--- src/rtl/sfp_seq_pkg.sv ---
// sfp_seq_pkg: shared constants for the sfp_row sequencer.
//   - FSM state encoding (kept as plain 3-bit constants so older tools and
//     waveform decoders that expect raw codes keep working)
//   - sfp_row FIFO depth (upper bound on vectors per job)
//   - DRAIN length (sfp_row sum register + FIFO write)
//   - sync timeout counter width
//   - counter bank indices used by the top
package sfp_seq_pkg;

    localparam logic [2:0] ST_IDLE  = 3'd0;
    localparam logic [2:0] ST_ACC   = 3'd1;
    localparam logic [2:0] ST_DRAIN = 3'd2;
    localparam logic [2:0] ST_SYNC  = 3'd3;
    localparam logic [2:0] ST_DIV   = 3'd4;
    localparam logic [2:0] ST_FLUSH = 3'd5;

    localparam int FIFO_DEPTH = 16;
    localparam int DRAIN_LEN  = 2;
    localparam int TO_BW      = 8;

    // Counter bank slots.
    localparam int CNT_ACC  = 0;
    localparam int CNT_DIV  = 1;
    localparam int CNT_NORM = 2;
    localparam int CNT_NUM  = 3;

    // A job must fit in the sfp_row FIFO and carry at least one vector.
    function automatic logic num_vec_legal(input logic [31:0] n);
        return (n >= 32'd1) && (n <= 32'(FIFO_DEPTH));
    endfunction

endpackage

--- src/rtl/sfp_seq_if.sv ---
// sfp_seq_if: sequencer <-> datapath bundle.
//   ofifo_valid  array output FIFO holds at least one vector
//   ofifo_rd     pop array output FIFO
//   acc          sfp_row acc
//   div          sfp_row div
//   fifo_ext_rd  sfp_row fifo_ext_rd
//   norm_wr      sfp_row per-lane normalized writeback strobes
// master = sequencer side, slave = datapath/FIFO side.
interface sfp_seq_if #(
    parameter int col = 8
);
    logic           ofifo_valid;
    logic           ofifo_rd;
    logic           acc;
    logic           div;
    logic           fifo_ext_rd;
    logic [col-1:0] norm_wr;

    modport master (
        input  ofifo_valid,
        input  norm_wr,
        output ofifo_rd,
        output acc,
        output div,
        output fifo_ext_rd
    );

    modport slave (
        output ofifo_valid,
        output norm_wr,
        input  ofifo_rd,
        input  acc,
        input  div,
        input  fifo_ext_rd
    );
endinterface

--- src/rtl/sfp_seq_cnt.sv ---
// sfp_seq_cnt: cnt_bw-bit up counter with synchronous clear (priority over
// enable) and an equality compare against a terminal value.
//   clk, reset  clock, asynchronous active-low reset
//   clr         clear to zero on next edge
//   en          increment on next edge
//   term        terminal value for the compare
//   cnt         current count
//   at_term     cnt == term
module sfp_seq_cnt #(
    parameter int cnt_bw = 5
) (
    input  logic              clk,
    input  logic              reset,
    input  logic              clr,
    input  logic              en,
    input  logic [cnt_bw-1:0] term,
    output logic [cnt_bw-1:0] cnt,
    output logic              at_term
);

    logic [cnt_bw-1:0] cnt_q;
    logic [cnt_bw-1:0] cnt_d;

    always_comb begin
        cnt_d = cnt_q;
        if (clr) begin
            cnt_d = '0;
        end else if (en) begin
            cnt_d = cnt_q + cnt_bw'(1);
        end
    end

    always_ff @(posedge clk or negedge reset) begin
        if (!reset) begin
            cnt_q <= '0;
        end else begin
            cnt_q <= cnt_d;
        end
    end

    assign cnt     = cnt_q;
    assign at_term = (cnt_q == term);

endmodule

--- src/rtl/sfp_seq.sv ---
// sfp_seq: initiator that drives one sfp_row normalizer.
// Pulls num_vec psum vectors from the array output FIFO (ACC), lets the row
// finish its sum (DRAIN), handshakes with the peer core (SYNC) so both cores
// divide on the same edges, streams the divides (DIV) and waits for the
// normalized writebacks (FLUSH).
//   clk, reset   clock, asynchronous active-low reset
//   start        launch pulse, sampled only in IDLE
//   num_vec      vectors per job (1..16), sampled with start
//   row          sfp_seq_if master: ofifo_valid/ofifo_rd, acc, div,
//                fifo_ext_rd, norm_wr
//   rdy_out      to peer: local sums stored (state SYNC)
//   rdy_in       from peer rdy_out
//   busy         any state but IDLE
//   done         one-cycle pulse on job completion
//   err          one-cycle pulse: illegal start, sync timeout, partial norm_wr
module sfp_seq
    import sfp_seq_pkg::*;
#(
    parameter int col     = 8,
    parameter int cnt_bw  = 5,
    parameter int sync_to = 255
) (
    input  logic              clk,
    input  logic              reset,
    input  logic              start,
    input  logic [cnt_bw-1:0] num_vec,
    sfp_seq_if.master         row,
    output logic              rdy_out,
    input  logic              rdy_in,
    output logic              busy,
    output logic              done,
    output logic              err
);

    localparam logic [col-1:0]   NORM_ALL   = '1;
    localparam logic [TO_BW-1:0] TO_LIMIT   = TO_BW'(sync_to);
    localparam logic [TO_BW-1:0] TO_MAX     = '1;
    localparam logic [1:0]       DRAIN_LAST = 2'(DRAIN_LEN - 1);

    logic [2:0]        state_q, state_d;
    logic [cnt_bw-1:0] nv_q, nv_d;
    logic [TO_BW-1:0]  to_cnt_q, to_cnt_d;
    logic [1:0]        drain_cnt_q, drain_cnt_d;
    logic              err_q, err_d;

    logic              job_start;
    logic              acc_fire;
    logic              in_div;
    logic              norm_full;
    logic              norm_partial;
    logic              done_hit;

    // Counter bank: acc_cnt, div_cnt, norm_cnt.
    logic [CNT_NUM-1:0] cnt_en;
    logic [cnt_bw-1:0]  cnt_term [CNT_NUM];
    logic [cnt_bw-1:0]  cnt_val  [CNT_NUM];
    logic [CNT_NUM-1:0] cnt_hit;

    assign cnt_en[CNT_ACC]    = acc_fire;
    assign cnt_en[CNT_DIV]    = in_div;
    assign cnt_en[CNT_NORM]   = norm_full;
    assign cnt_term[CNT_ACC]  = nv_q;
    // DIV compares against nv-1 so the hit marks the last div cycle itself.
    assign cnt_term[CNT_DIV]  = nv_q - cnt_bw'(1);
    assign cnt_term[CNT_NORM] = nv_q;

    genvar gi;
    generate
        for (gi = 0; gi < CNT_NUM; gi++) begin : g_cnt
            sfp_seq_cnt #(
                .cnt_bw (cnt_bw)
            ) u_cnt (
                .clk     (clk),
                .reset   (reset),
                .clr     (job_start),
                .en      (cnt_en[gi]),
                .term    (cnt_term[gi]),
                .cnt     (cnt_val[gi]),
                .at_term (cnt_hit[gi])
            );
        end
    endgenerate

    assign acc_fire     = (state_q == ST_ACC) && row.ofifo_valid
                          && (cnt_val[CNT_ACC] < nv_q);
    assign in_div       = (state_q == ST_DIV);
    assign norm_full    = (row.norm_wr == NORM_ALL);
    assign norm_partial = (row.norm_wr != '0) && !norm_full;

    // The last writeback lands in the first FLUSH cycle; counting it
    // combinationally lets done fire in that same cycle.
    assign done_hit = cnt_hit[CNT_NORM]
                      || (norm_full && ((cnt_val[CNT_NORM] + cnt_bw'(1)) == nv_q));

    always_comb begin
        state_d     = state_q;
        nv_d        = nv_q;
        to_cnt_d    = to_cnt_q;
        drain_cnt_d = drain_cnt_q;
        err_d       = 1'b0;
        job_start   = 1'b0;

        case (state_q)
            ST_IDLE: begin
                if (start) begin
                    if (num_vec_legal(32'(num_vec))) begin
                        nv_d      = num_vec;
                        job_start = 1'b1;
                        to_cnt_d  = '0;
                        state_d   = ST_ACC;
                    end else begin
                        err_d = 1'b1;
                    end
                end
            end
            ST_ACC: begin
                if (cnt_hit[CNT_ACC]) begin
                    drain_cnt_d = '0;
                    state_d     = ST_DRAIN;
                end
            end
            ST_DRAIN: begin
                if (drain_cnt_q == DRAIN_LAST) begin
                    state_d = ST_SYNC;
                end else begin
                    drain_cnt_d = drain_cnt_q + 2'd1;
                end
            end
            ST_SYNC: begin
                if (to_cnt_q != TO_MAX) begin
                    to_cnt_d = to_cnt_q + TO_BW'(1);
                end
                // The peer evaluates the same rdy pair, so both leave SYNC
                // on the same edge.
                if (rdy_in) begin
                    state_d = ST_DIV;
                end else if (to_cnt_q == TO_LIMIT) begin
                    err_d   = 1'b1;
                    state_d = ST_IDLE;
                end
            end
            ST_DIV: begin
                if (cnt_hit[CNT_DIV]) begin
                    state_d = ST_FLUSH;
                end
            end
            ST_FLUSH: begin
                if (done_hit) begin
                    state_d = ST_IDLE;
                end
            end
            default: begin
                state_d = ST_IDLE;
            end
        endcase

        if (norm_partial) begin
            err_d = 1'b1;
        end
    end

    always_ff @(posedge clk or negedge reset) begin
        if (!reset) begin
            state_q     <= ST_IDLE;
            nv_q        <= '0;
            to_cnt_q    <= '0;
            drain_cnt_q <= '0;
            err_q       <= 1'b0;
        end else begin
            state_q     <= state_d;
            nv_q        <= nv_d;
            to_cnt_q    <= to_cnt_d;
            drain_cnt_q <= drain_cnt_d;
            err_q       <= err_d;
        end
    end

    assign row.acc         = acc_fire;
    assign row.ofifo_rd    = acc_fire;
    assign row.div         = in_div;
    assign row.fifo_ext_rd = in_div;
    assign rdy_out         = (state_q == ST_SYNC);
    assign busy            = (state_q != ST_IDLE);
    assign done            = (state_q == ST_FLUSH) && done_hit;
    assign err             = err_q;

endmodule

--- src/flat_wrapper.sv ---
// flat-port wrapper written by rule: the top's interface ports become plain ports
module sfp_seq_flat import sfp_seq_pkg::*;
#(
    parameter int col     = 8,
    parameter int cnt_bw  = 5,
    parameter int sync_to = 255
)
  (clk, reset, start, num_vec, rdy_out, rdy_in, busy, done, err, row_ofifo_valid, row_norm_wr, row_ofifo_rd, row_acc, row_div, row_fifo_ext_rd);
  sfp_seq_if #(.col(col)) row_i ();
  input  logic clk;
  input  logic reset;
  input  logic start;
  input  logic [cnt_bw-1:0] num_vec;
  output logic rdy_out;
  input  logic rdy_in;
  output logic busy;
  output logic done;
  output logic err;
  input wire logic [$bits(row_i.ofifo_valid)-1:0] row_ofifo_valid;
  input wire logic [$bits(row_i.norm_wr)-1:0] row_norm_wr;
  output wire logic [$bits(row_i.ofifo_rd)-1:0] row_ofifo_rd;
  output wire logic [$bits(row_i.acc)-1:0] row_acc;
  output wire logic [$bits(row_i.div)-1:0] row_div;
  output wire logic [$bits(row_i.fifo_ext_rd)-1:0] row_fifo_ext_rd;
  assign row_i.ofifo_valid = row_ofifo_valid;
  assign row_i.norm_wr = row_norm_wr;
  assign row_ofifo_rd = row_i.ofifo_rd;
  assign row_acc = row_i.acc;
  assign row_div = row_i.div;
  assign row_fifo_ext_rd = row_i.fifo_ext_rd;
  sfp_seq #(.col(col), .cnt_bw(cnt_bw), .sync_to(sync_to)) u_core (.clk(clk), .reset(reset), .start(start), .num_vec(num_vec), .row(row_i), .rdy_out(rdy_out), .rdy_in(rdy_in), .busy(busy), .done(done), .err(err));
endmodule
--- config.mk ---
export PLATFORM = asap7
export DESIGN_NAME = sfp_seq_flat
export DESIGN_NICKNAME = d
export VERILOG_FILES = /design/src/rtl/sfp_seq_pkg.sv /design/src/rtl/sfp_seq_if.sv /design/src/rtl/sfp_seq_cnt.sv /design/src/rtl/sfp_seq.sv /design/src/flat_wrapper.sv
export SDC_FILE = /design/constraint.sdc
export NUM_CORES = 1
export LEC_CHECK = 0
export ABC_AREA = 1
export BUFFER_PORTS_ARGS = -buffer_cell BUFx2_ASAP7_75t_R
export CAP_MARGIN = 40
export CORE_MARGIN = 3
export CORE_UTILIZATION = 50
export CORNER = TC
export DETAILED_ROUTE_END_ITERATION = 12
export GPL_TIMING_DRIVEN = 0
export PLACE_DENSITY = 0.73
export SYNTH_ARGS = -nofsm -noshare
export SYNTH_HDL_FRONTEND = slang
export SYNTH_HIERARCHICAL = 1
export SYNTH_MINIMUM_KEEP_SIZE = 0
export SYNTH_SLANG_ARGS = --single-unit
export TNS_END_PERCENT = 30
--- constraint.sdc ---
# times in ps, capacitances in fF
create_clock -name clk -period 460 [get_ports clk]
set_clock_uncertainty 5 [all_clocks]
set_input_delay 23 -clock clk [delete_from_list [all_inputs] [get_ports clk]]
set_output_delay 23 -clock clk [all_outputs]
set_load 3 [all_outputs]
# Yosys cells after proc, flatten, opt, wreduce, memory -nomap -nowiden
# Cells that the tools add are included.
dict set report word_totals {
  regBits 34
  latchBits 0
  ramBits 0
  romBits 0
  word_cells 90
  memories 0
}
dict set report classes {
  add_sub_neg 6
  n_mul 0
  div_mod_pow 0
  order_cmp 3
  eq_ne 22
  shifts 0
  muxes 31
  n_bitwise 0
  reduce_logical 20
}
# operator n
set op_table {}
lappend op_table {{2-to-1 mux 5 bit} 6}
lappend op_table {{2-to-1 mux 3 bit} 8}
lappend op_table {{2-to-1 mux 8 bit} 3}
lappend op_table {{== test 5 bit} 4}
lappend op_table {{one-hot mux 3 bit (6 select lines)} 1}
lappend op_table {{== test 8 bit, second input constant} 2}
lappend op_table {{one-hot mux 8 bit (2 select lines)} 1}
lappend op_table {{adder 5 x 1 -> 5 bit, second input constant} 3}
lappend op_table {{!= test 2 x 1 -> 1 bit, second input constant} 5}
lappend op_table {{nonzero test 2 bit} 5}
lappend op_table {{adder 8 x 1 -> 8 bit, second input constant} 1}
lappend op_table {{2-to-1 mux 1 bit} 8}
lappend op_table {{!= test 8 bit, second input constant} 1}
lappend op_table {{nonzero test 8 bit} 1}
lappend op_table {{AND reduction 7 bit} 1}
lappend op_table {{== test 3 x 2 -> 1 bit, second input constant} 2}
lappend op_table {{== test 3 bit, second input constant} 2}
lappend op_table {{logical AND 1 bit} 6}
lappend op_table {{!= test 2 bit, second input constant} 3}
lappend op_table {{AND reduction 3 bit} 2}
lappend op_table {{greater-or-equal comparator 5 x 1 -> 1 bit, second input constant} 1}
lappend op_table {{<= comparator 5 bit, second input constant} 1}
lappend op_table {{< comparator 5 bit} 1}
lappend op_table {{subtractor 5 x 1 -> 5 bit, second input constant} 1}
lappend op_table {{12 further kinds} 13}

# Logic depth before layout (Yosys ltp)
# Gate-level depths: netlist of the first run.
dict set report logic_depth {
  depth_word 6
  depth_mapped 16
}

# Modules after synthesis
# The synthesis of the first run kept the hierarchy.
# module instances cells_per_inst area_each_um2 seq_area_each_um2
set modules_own_cells {}
lappend modules_own_cells {sfp_seq 1 221 27.002 7.203}
lappend modules_own_cells {sfp_seq_cnt 3 40 5.395 1.895}

# Worst setup path after synthesis of the first run
# No wires, ideal clock.
dict set report synth_path {
  kind {flip-flop to flip-flop}
  startpoint {register u_core.nv_q[3]}
  endpoint {register u_core.state_q[0]}
  setup_time_ps 22.3
  t_arrival_ps 357.8
  required_time_ps 432.7
  setup_slack_ps 74.9
  path_stages_with_launch 16
  n_path_buf 1
  period_less_slack_ps 385.1
  cell_sequence {DFFASRHQNx1 BUFx2 INVx1 OR3x1 XOR2x2 XOR2x2 AND3x1 INVx1 AND4x1 NOR2x1 NAND2x1 NOR2x1 AND2x2 OAI21x1 NAND2x1 NAND2x1}
}
# element line_no
set synth_rtl {}
lappend synth_rtl {{start, declared} sfp_seq.sv:41} ;# logic [cnt_bw-1:0] nv_q, nv_d;
lappend synth_rtl {{start signal, assigned} sfp_seq.sv:171} ;# nv_q <= nv_d;
lappend synth_rtl {{end signal, assigned} sfp_seq.sv:170} ;# state_q <= state_d;
lappend synth_rtl {{end, declared} sfp_seq.sv:40} ;# logic [2:0] state_q, state_d;

==> metrics.md, run 1 <==
| Metric | Value |
|---|---|
| Diode count | `0` |
| CTS root buffer | `BUFx2` |
| Hpwl dp | `605 um` |
| Hold-fix buffers at CTS | `12` |
| CP endpoint kind | `flop` |
| Outcome | `finished, final reports clean` |
| CTS buffer count | `5` |
| Area Growth Syn to Fin | `16.0%` |
| CP Max Fanout | `6` |
| Max-slew violation count | `0` |
| Vias in the first global route | `2686` |
| Share of layout cells above drive strength 1 | `between 30% and 40%` |
| Die area | `234 um^2` |
| H-tree Lvls | `2` |
| Final setup TNS | `0 ps` |
| Setup Buffers After CTS | `0` |
| RSZ-0062 raised after global routing | `false` |
| Crit Path Class | `reg -> reg` |
| Buffers added on ports | `25` |
| Final core occ | `roughly 61%` |
| Pwr Density | `11000 nW/um^2` |
| CTS clk-pin slew, worst paths | `around 36 ps` |
| Hold crit path type | `in -> reg` |
| Max Cap Viol | `0` |
| DRT antenna net count | `0` |
| Dpl cell area | `48.2 um^2` |
| Peak supply drop | `between 3 and 4 mV` |
| Overflow after GRT | `0` |
| Boundary Pins | `26` |
| CTS tree | `done` |
| Critical path startpoint category | `flop` |
| Final min period | `approximately 410 ps` |
| Largest net degree at the start of global routing | `35` |
| # placed instances | `461` |
| Lkg Pwr | `about 37 nW` |
| Tcrit/Tclk final | `88.6%` |
| Overall routed net length | `749 um` |
| First-pass DRT Iterations | `2` |
| Initial Util | `52.4%` |
| Final setup fails | `0` |
| Synthesized area | `approximately 43 um^2` |
| Worst-skew pair later-pin latency | `54 ps` |
| Flop-to-flop setup slack | `52 ps` |
| Gate Count Post-Synth | `340` |
| Hold Vio Cnt, Final | `0` |
| Initial drt markers | `29` |
| Reg2reg start | `u_core/nv_q[3]` |
| Non-Filler Instances | `483` |
| Reg-to-Reg End | `u_core/state_q[0]` |
| CP required | `slightly below 500 ps` |
| Rel. slew slack | `49.5%` |
| CTS resizes | `0` |
| Core Footprint | `82.3 um^2` |
| WL per Instance | `1.55 um` |
| Deepest clock path buffer count | `2` |
| TritonCTS Sinks | `34` |
| CP arrival | `440 ps` |
| Cell Rows | `33` |
| FF-to-FF path depth | `15` |
| Die H | `between 15 and 20 um` |
| Vias per Instance | `6.04` |
| Final net count | `434` |
| Total number of vias | `2916` |
| Fmax achieved | `2450 MHz` |
| First-pass GRT wire length | `1240 um` |
| Final instance area | `50.1 um^2` |
| Yosys warnings | `36` |
| Drt drc | `0` |
| Global Route Usage Sum | `4.02%` |
| Layout fillers | `474` |
| Measured slew at the worst slew-check pin | `161 ps` |
| Avg Cell Area, Syn | `between 0.1 and 0.15 um^2` |
| Final Wtd Congestion | `between 0.5 and 0.6` |
| Worst Setup EP | `u_core/state_q[0]` |
| Critical path startpoint | `u_core/nv_q[3]` |
| DIE WIDTH | `between 15 and 20 um` |
## routing by layer
metal / global-route usage [%] / part of all wire (%) / wire (um) / vias up
M1: - / - / - / 1184
M6: 0 / 0 / 0 / 0
M7: 0 / 0 / 0 / -
M4: 1.15 / 6.7 / 50 / 24
M2: 9.06 / 41 / 305 / 1606
M3: 7.86 / 48 / 359 / 102
M5: 1.43 / 4.5 / 34 / 0
## power breakdown
part / total (mW) / switching (mW) / internal (mW)
logic: 0.364 / 0.194 / 0.169
registers: 0.124 / 0.0260 / 0.0982
clock network: 0.0606 / 0.0321 / 0.0284
## per-stage QoR
stage | power [mW] | hold WS, ps | worst slack [ps]
floorplan | 0.451 | -3.16 | 74.9
global placement | 0.487 | 44.9 | 56.4
detailed placement | 0.491 | 45.2 | 53.9
CTS | 0.552 | 0.943 | 51.1
global route | 0.574 | 6.55 | 31.6
finish | 0.549 | 9.59 | 52.4
## layout by cell type (no fill, tap or decap), types with 2 or more instances in the layout
cell type / instances
AND4x1: 6
BUFx3: 4
AO221x1: 2
NAND2x1: 44
AOI21x1: 10
INVx2: 3
AND2x2: 3
OAI21x1: 21
AO22x2: 3
NAND3x2: 3
BUFx2: 48
XNOR2x2: 15
AO21x2: 3
INVx1: 43
OA21x2: 8
INVx4: 5
BUFx6f: 4
NOR2x1: 46
AND3x1: 11
NOR2x2: 6
OR4x1: 3
NAND3x1: 4
NAND2x2: 3
DFFASRHQNx1: 34
AND3x2: 6
OA22x2: 3
INVx5: 4
OR3x1: 2
INVx3: 2
XOR2x2: 11
TIEHIx1: 34
AO21x1: 13
## how the worst min path moves through the flow
stage	cells after the start	endpoint	slack, ps	from
global route	3	u_core/err	7	start
global placement	2	u_core/nv_q[1]	45	num_vec[1]
finish	3	u_core/err	10	start
detailed placement	2	u_core/nv_q[1]	45	num_vec[1]
floorplan	0	u_core/drain_cnt_q[0]	-3	reset
CTS	3	u_core/nv_q[4]	0.9	num_vec[4]
## critical path, cell delays in order (launching register included)
cell and delay [ps]:
DFFASRHQNx1 59, BUFx2 30, INVx1 33, OR3x1 38, XOR2x2 35, XOR2x2 26, AND3x1 17, INVx1 8
AND4x1 32, NOR2x1 13, NAND2x1 13, NOR2x1 15, AND2x2 25, OAI21x1 13, NAND2x1 14, NAND2x1 14
## cell type report
type | count | area (um^2) | share of cell area [%]
buffer | 13 | 1.34 | 2.68
clock buffer | 7 | 0.744 | 1.49
clock inverter | 1 | 0.0875 | 0.175
inverter | 56 | 2.96 | 5.91
multi-input combinational | 233 | 25.8 | 51.5
sequential | 34 | 12.9 | 25.8
tap | 66 | 1.92 | 3.85
tie | 34 | 1.49 | 2.97
timing repair buffer | 39 | 2.84 | 5.68
## sequential cells by signal (all words and copies together) (netlist names)
| register | count |
|---|---|
| u_core/err | 1 |
| u_core/g_cnt.u_cnt/cnt | 15 |
| u_core/nv_q | 5 |
| u_core/drain_cnt_q | 2 |
| u_core/to_cnt_q | 8 |
| u_core/state_q | 3 |
No activity file was read; power rests on OpenSTA's default activity.
==> run 2, diff against run 1 <==
--- a/config.mk
+++ b/config.mk
@@ -8,12 +8,12 @@
 export ABC_AREA = 1
 export BUFFER_PORTS_ARGS = -buffer_cell BUFx2_ASAP7_75t_R
 export CAP_MARGIN = 40
+export CORE_ASPECT_RATIO = 0.6
 export CORE_MARGIN = 3
 export CORE_UTILIZATION = 50
 export CORNER = TC
 export DETAILED_ROUTE_END_ITERATION = 12
-export GPL_TIMING_DRIVEN = 0
-export PLACE_DENSITY = 0.73
+export PLACE_DENSITY_LB_ADDON = 0.08
 export SYNTH_ARGS = -nofsm -noshare
 export SYNTH_HDL_FRONTEND = slang
 export SYNTH_HIERARCHICAL = 1
==> metrics.md, run 2 (synthesis results as in run 1) <==
| Metric | Value |
|---|---|
| Outcome | `finished, final reports clean` |
| Crit Path Class | `reg -> out` |
| CTS clk-pin slew, worst paths | `22 ps (-14 ps)` |
| M4 WL | `69 um (+38%)` |
| Vias in the first global route | `2681 (-0.19%)` |
| Tot Pwr | `547 uW (-0.24%)` |
| Fmax achieved | `2600 MHz (+6.1%)` |
| Deepest clock path buffer count | `2 (unchanged)` |
| Hold-fix buffers at CTS | `11 (-1)` |
| Total number of vias | `2883 (-1.1%)` |
| Initial Util | `53.6% (+1.1 points)` |
| Lkg Pwr | `35.4 nW (-4.7%)` |
| # placed instances | `437 (-5.2%)` |
| Die area | `237 um^2 (+1.6%)` |
| Most frequent cells in the layout | `NOR2x1, NAND2x1, INVx1, BUFx2` |
| TritonCTS Sinks | `34 (unchanged)` |
| H-tree Lvls | `2 (unchanged)` |
| Cell Rows | `25 (-24%)` |
| Max reg flops | `15 (unchanged)` |
| Reg2reg start | `u_core/nv_q[2]` |
| Worst-skew pair later-pin latency | `56 ps (+2 ps)` |
| Hold Vio Cnt, Final | `0 (unchanged)` |
| Final Wtd Congestion | `0.538 (-1.9%)` |
| Largest net degree at the start of global routing | `35 (unchanged)` |
| Overall routed net length | `796 um (+6.3%)` |
| CP endpoint kind | `output pin` |
| Critical path startpoint category | `flop` |
| DIE WIDTH | `18.0 um (+18%)` |
| RSZ-0062 raised after global routing | `false` |
| Initial drt markers | `51 (+76%)` |
| CP Max Fanout | `5 (-1)` |
| Highest routed layer | `M5` |
| Final setup fails | `0 (unchanged)` |
| Commonest non-fill, non-tap cell in the layout | `NOR2x1` |
| Core Footprint | `80.6 um^2 (-2.1%)` |
| WL per Instance | `1.75 um (+13%)` |
| Routed wl M3 | `320 um (-11%)` |
| Global Route Usage Sum | `4.17% (+0.15 points)` |
| Diode count | `0 (unchanged)` |
| Final setup TNS | `0 ps (unchanged)` |
| Max-slew violation count | `0 (unchanged)` |
| First-pass DRT Iterations | `4 (+2)` |
| Die H | `13.2 um (-14%)` |
| CP required | `432 ps (-61 ps)` |
| Hold WS | `1.44 ps (-8.15 ps)` |
| CP arrival | `356 ps (-84 ps)` |
| Hpwl dp | `654 um (+8.0%)` |
| Peak supply drop | `3.01 mV (-17%)` |
| Max Cap Viol | `0 (unchanged)` |
| Critical path startpoint | `u_core/g_cnt[2].u_cnt/cnt[2]` |
| Drt drc | `0 (unchanged)` |
| Worst path slowest cell | `DFFASRHQNx1` |
| Boundary Pins | `26 (unchanged)` |
| CTS root buffer | `BUFx4` |
| Pwr Density | `11300 nW/um^2 (+2.8%)` |
| Most frequent CP cell | `NOR2x1` |
| CTS buffer count | `5 (unchanged)` |
| Rel. slew slack | `52.1% (+2.6 points)` |
| DRT antenna net count | `0 (unchanged)` |
| M2 wire length | `367 um (+20%)` |
| Area Growth Syn to Fin | `12.6%` |
| Measured slew at the worst slew-check pin | `153 ps (-8.18 ps)` |
| Tcrit/Tclk final | `83.5% (-5.1 points)` |
| Buffers added on ports | `25 (unchanged)` |
| Dpl cell area | `46.8 um^2 (-2.8%)` |
| Final instance area | `48.6 um^2 (-2.9%)` |
| Vias per Instance | `6.32 (+4.7%)` |
| Share of layout cells above drive strength 1 | `32.0% (-1.8 points)` |
| Overflow after GRT | `0 (unchanged)` |
| Crit-path max cell delay | `82 ps (+22 ps)` |
| CTS tree | `done` |
| Final min period | `384 ps (-23.3 ps)` |
| Hold crit path type | `in -> async` |
| First-pass GRT wire length | `1290 um (+4.5%)` |
| Final net count | `423 (-2.5%)` |
| Final core occ | `60.3% (-0.51 points)` |
| Post-route setup slack | `75.7 ps (+23.3 ps)` |
| Pre-CTS WS | `80.4 ps (+26.6 ps)` |
| Non-Filler Instances | `456 (-5.6%)` |
| Setup Buffers After CTS | `0 (unchanged)` |
| Crit-path cells | `INVx1 > INVx3 > NOR2x2 > NAND2x2 > XOR2x1 > NOR2x1 > AOI21x1 > NOR2x1 > BUFx2` |
| CTS resizes | `0 (unchanged)` |
-- run 2: power by group --
group | switching, mW | internal [mW] | total, mW
clock | 0.0294 | 0.0380 | 0.0675
combinational | 0.184 | 0.160 | 0.345
sequential | 0.0365 | 0.0987 | 0.135
total | 0.250 | 0.297 | 0.547
-- run 2: final cells by class --
type | count | area [um^2]
timing repair buffer | 41 | 3.06
tie | 34 | 1.49
fill | 481 | 32.0
clock buffer | 8 | 0.962
sequential | 34 | 12.9
inverter | 56 | 2.96
tap | 50 | 1.46
multi-input combinational | 233 | 25.8
-- run 2: per-layer routing --
metal / global-route usage (%) / up-vias
M6: 0 / 0
M1: - / 1161
M5: 1.59 / 0
M3: 6.78 / 104
M7: 0 / -
M2: 10.3 / 1593
M4: 1.82 / 25
-- run 2: worst max-delay path: cells and delay by family, from the launching register on --
family / cells / cell delay (ps)
buffers and inverters: 3 / 95
AOI/OAI and AO/OA: 1 / 19
xor gates and xnor gates: 1 / 27
DFF: 1 / 82
and+or+nand+nor: 4 / 76
-- run 2: path summary, 6_finish.rpt --
path	end	slack (ps)	cells past startpoint
worst max-delay path	done	76	9
worst min-delay path	u_core/to_cnt_q[3]	1	2
worst max register to register	u_core/state_q[0]	78	15
worst min register to register	u_core/to_cnt_q[6]	52	1
max in group asynchronous	u_core/g_cnt[0].u_cnt/cnt[2]	414	2
min in group clk	u_core/state_q[2]	3	4
==> run 3, diff against run 2 <==
==> constraint.sdc (replaced) <==
# times in ps, capacitances in fF
create_clock -name clk -period 310 [get_ports clk]
set_clock_uncertainty 5 [all_clocks]
set_input_delay 15.5 -clock clk [delete_from_list [all_inputs] [get_ports clk]]
set_output_delay 15.5 -clock clk [all_outputs]
set_load 3 [all_outputs]
==> metrics.md, run 3 (synthesis results as in run 1) <==
| Metric | Value |
|---|---|
| Outcome | `complete, but fails checks` |
| Failing checks | `negative setup slack` |
| Commonest non-fill, non-tap cell in the layout | `NOR2x1` |
| Max-slew violation count | `0 (unchanged)` |
| # placed instances | `477 (+9.2%)` |
| Final setup TNS | `-262 ps (-262 ps)` |
| Most frequent cells in the layout | `NOR2x1, BUFx3, NAND2x1, INVx1, BUFx2` |
| Fmax achieved | `2760 MHz` |
| Area Growth Syn to Fin | `22.8%` |
| M4 WL | `97 um (+41%)` |
| Core Footprint | `80.6 um^2 (unchanged)` |
| Post-route setup slack | `-52.5 ps (-128 ps)` |
| Power Internal | `510 uW (+72%)` |
| Hold crit path type | `in -> reg` |
| Layout fillers | `447 (-7.1%)` |
| CP Max Fanout | `3 (-2)` |
| Drt drc | `0 (unchanged)` |
| Max Cap Viol | `0 (unchanged)` |
| CTS clk-pin slew, worst paths | `23 ps (about the same)` |
| Share of layout cells above drive strength 1 | `39.9% (+7.9 points)` |
| Logic pwr share | `68.1% (+5.1 points)` |
| Largest net degree at the start of global routing | `35 (unchanged)` |
| Non-Filler Instances | `501 (+9.9%)` |
| Final min period | `approximately 360 ps` |
| Overflow after GRT | `0 (unchanged)` |
| CTS tree | `done` |
| Crit Path Class | `reg -> reg` |
| Vias in the first global route | `2861 (+6.7%)` |
| Deepest clock path buffer count | `2 (unchanged)` |
| WL per Instance | `1.69 um (-3.3%)` |
| Max reg flops | `15 (unchanged)` |
| DRT antenna net count | `0 (unchanged)` |
| Routed wl M3 | `360 um (+13%)` |
| Global Route Usage Sum | `4.46% (+0.29 points)` |
| Pre-CTS WS | `-51.2 ps (-132 ps)` |
| Cell Rows | `25 (unchanged)` |
| Boundary Pins | `26 (unchanged)` |
| Flop-to-flop setup slack | `-53 ps (-131 ps)` |
| H-tree Lvls | `2 (unchanged)` |
| Critical path startpoint category | `flop` |
| CP endpoint kind | `flop` |
| Worst-skew pair later-pin latency | `56 ps (about the same)` |
| Final setup fails | `9 (+9)` |
| CP arrival | `397 ps (+40 ps)` |
| Hpwl dp | `681 um (+4.1%)` |
| Initial drt markers | `45 (-12%)` |
| Peak supply drop | `4.88 mV (+62%)` |
| M2 wire length | `354 um (-3.5%)` |
| Initial Util | `53.6% (unchanged)` |
| Buffers added on ports | `25 (unchanged)` |
| First-pass DRT Iterations | `3 (-1)` |
| Sequential cell area | `12.9 um^2 (unchanged)` |
| Rel. slew slack | `48.0% (-4.1 points)` |
| Sw frac | `43.8% (-2.0 points)` |
| Tcrit/Tclk final | `117%` |
| Area occupied by multi-input gates | `26.0 um^2 (+0.68%)` |
| Net switching power | `397 uW (+59%)` |
| CTS root buffer | `BUFx4` |
| RSZ-0062 raised after global routing | `true` |
| Clock Power Share | `11.3% (-1.0 points)` |
| Lkg Pwr | `43.2 nW (+22%)` |
| Final core occ | `65.8% (+5.5 points)` |
| CP required | `344 ps (-88 ps)` |
| Die area | `237 um^2 (unchanged)` |
| Pwr Density | `17100 nW/um^2 (+52%)` |
| Die H | `13.2 um (unchanged)` |
| Sequential power share | `20.6% (-4.1 points)` |
| CTS buffer count | `5 (unchanged)` |
| Hold Vio Cnt, Final | `0 (unchanged)` |
| Measured slew at the worst slew-check pin | `167 ps (+13.3 ps)` |
| Vias per Instance | `6.15 (-2.8%)` |
| DIE WIDTH | `18.0 um (unchanged)` |
| Final Wtd Congestion | `0.554 (+2.8%)` |
| TritonCTS Sinks | `34 (unchanged)` |
| Diode count | `0 (unchanged)` |
| Total number of vias | `3079 (+6.8%)` |
| Overall routed net length | `846 um (+6.3%)` |
| First-pass GRT wire length | `1380 um (+6.4%)` |
| Final net count | `468 (+11%)` |
[run 3: stage by stage]
step                      hold slack (ps)  area (um^2)  power, mW
final                                4.54         53.0      0.907
after global routing                 3.28         53.0      0.944
after CTS                            4.09         52.9      0.903
after detailed placement             37.6         50.6      0.788
after global placement               37.5         50.6      0.784
after floorplan                     -10.7         44.6      0.676
[run 3: power by group through the flow]
| stage | registers, mW | logic (mW) | clock network [mW] |
|---|---|---|---|
| 6_report | 0.187 | 0.617 | 0.103 |
| 3_5_place_dp | 0.189 | 0.599 | 0 |
| 3_3_place_gp | 0.189 | 0.595 | 0 |
| 2_1_floorplan | 0.184 | 0.492 | 0 |
| 5_1_grt | 0.190 | 0.646 | 0.108 |
| 4_1_cts | 0.187 | 0.613 | 0.104 |
[run 3: layout make-up]
type	count	share of cell area, %
Inverter	56	5.72
Clock buffer	8	1.82
Multi-Input combinational cell	233	49.0
Tap cell	50	2.75
Tie cell	34	2.81
Timing Repair Buffer	86	13.6
Sequential cell	34	24.3
[run 3: critical path, stage by stage, from the launching register on]
cell and delay (ps):
DFFASRHQNx1 71, INVx3 14, OR3x1 32, XOR2x2 35, XOR2x2 26, AND3x1 17
INVx1 7, AND4x1 31, NOR2x1 12, NAND2x1 13, NOR2x1 14, AND2x2 24
OAI21x1 13, NAND2x1 14, NAND2x1 14
[run 3: what timing repair did]
item | in CTS | in global routing
setup buffers | 2 | 0
resized for setup | 4 | 3
endpoints found under the setup margin | 8 | 12
endpoints found under the hold margin | 41 | 0
pin swaps | 0 | 1
hold buffers | 14 | 0
[run 3: final timing paths]
kind | startpoint | endpoint | cells after the start
max in group asynchronous | reset | u_core/g_cnt[1].u_cnt/cnt[2] | 3
worst max register to register | u_core/nv_q[2] | u_core/state_q[2] | 14
min in group asynchronous | reset | u_core/to_cnt_q[3] | 3
worst min-delay path | start | u_core/err | 3
worst min register to register | u_core/to_cnt_q[6] | u_core/to_cnt_q[6] | 1
worst max-delay path | u_core/nv_q[2] | u_core/state_q[2] | 14
[run 3: layer usage]
| layer | vias up | track usage (%) | share of wire, % |
|---|---|---|---|
| M7 | - | 0 | 0 |
| M6 | 0 | 0 | 0 |
| M5 | 0 | 1.51 | 3.9 |
| M4 | 27 | 1.89 | 11 |
| M3 | 157 | 7.67 | 43 |
| M2 | 1644 | 10.7 | 42 |
| M1 | 1251 | - | - |
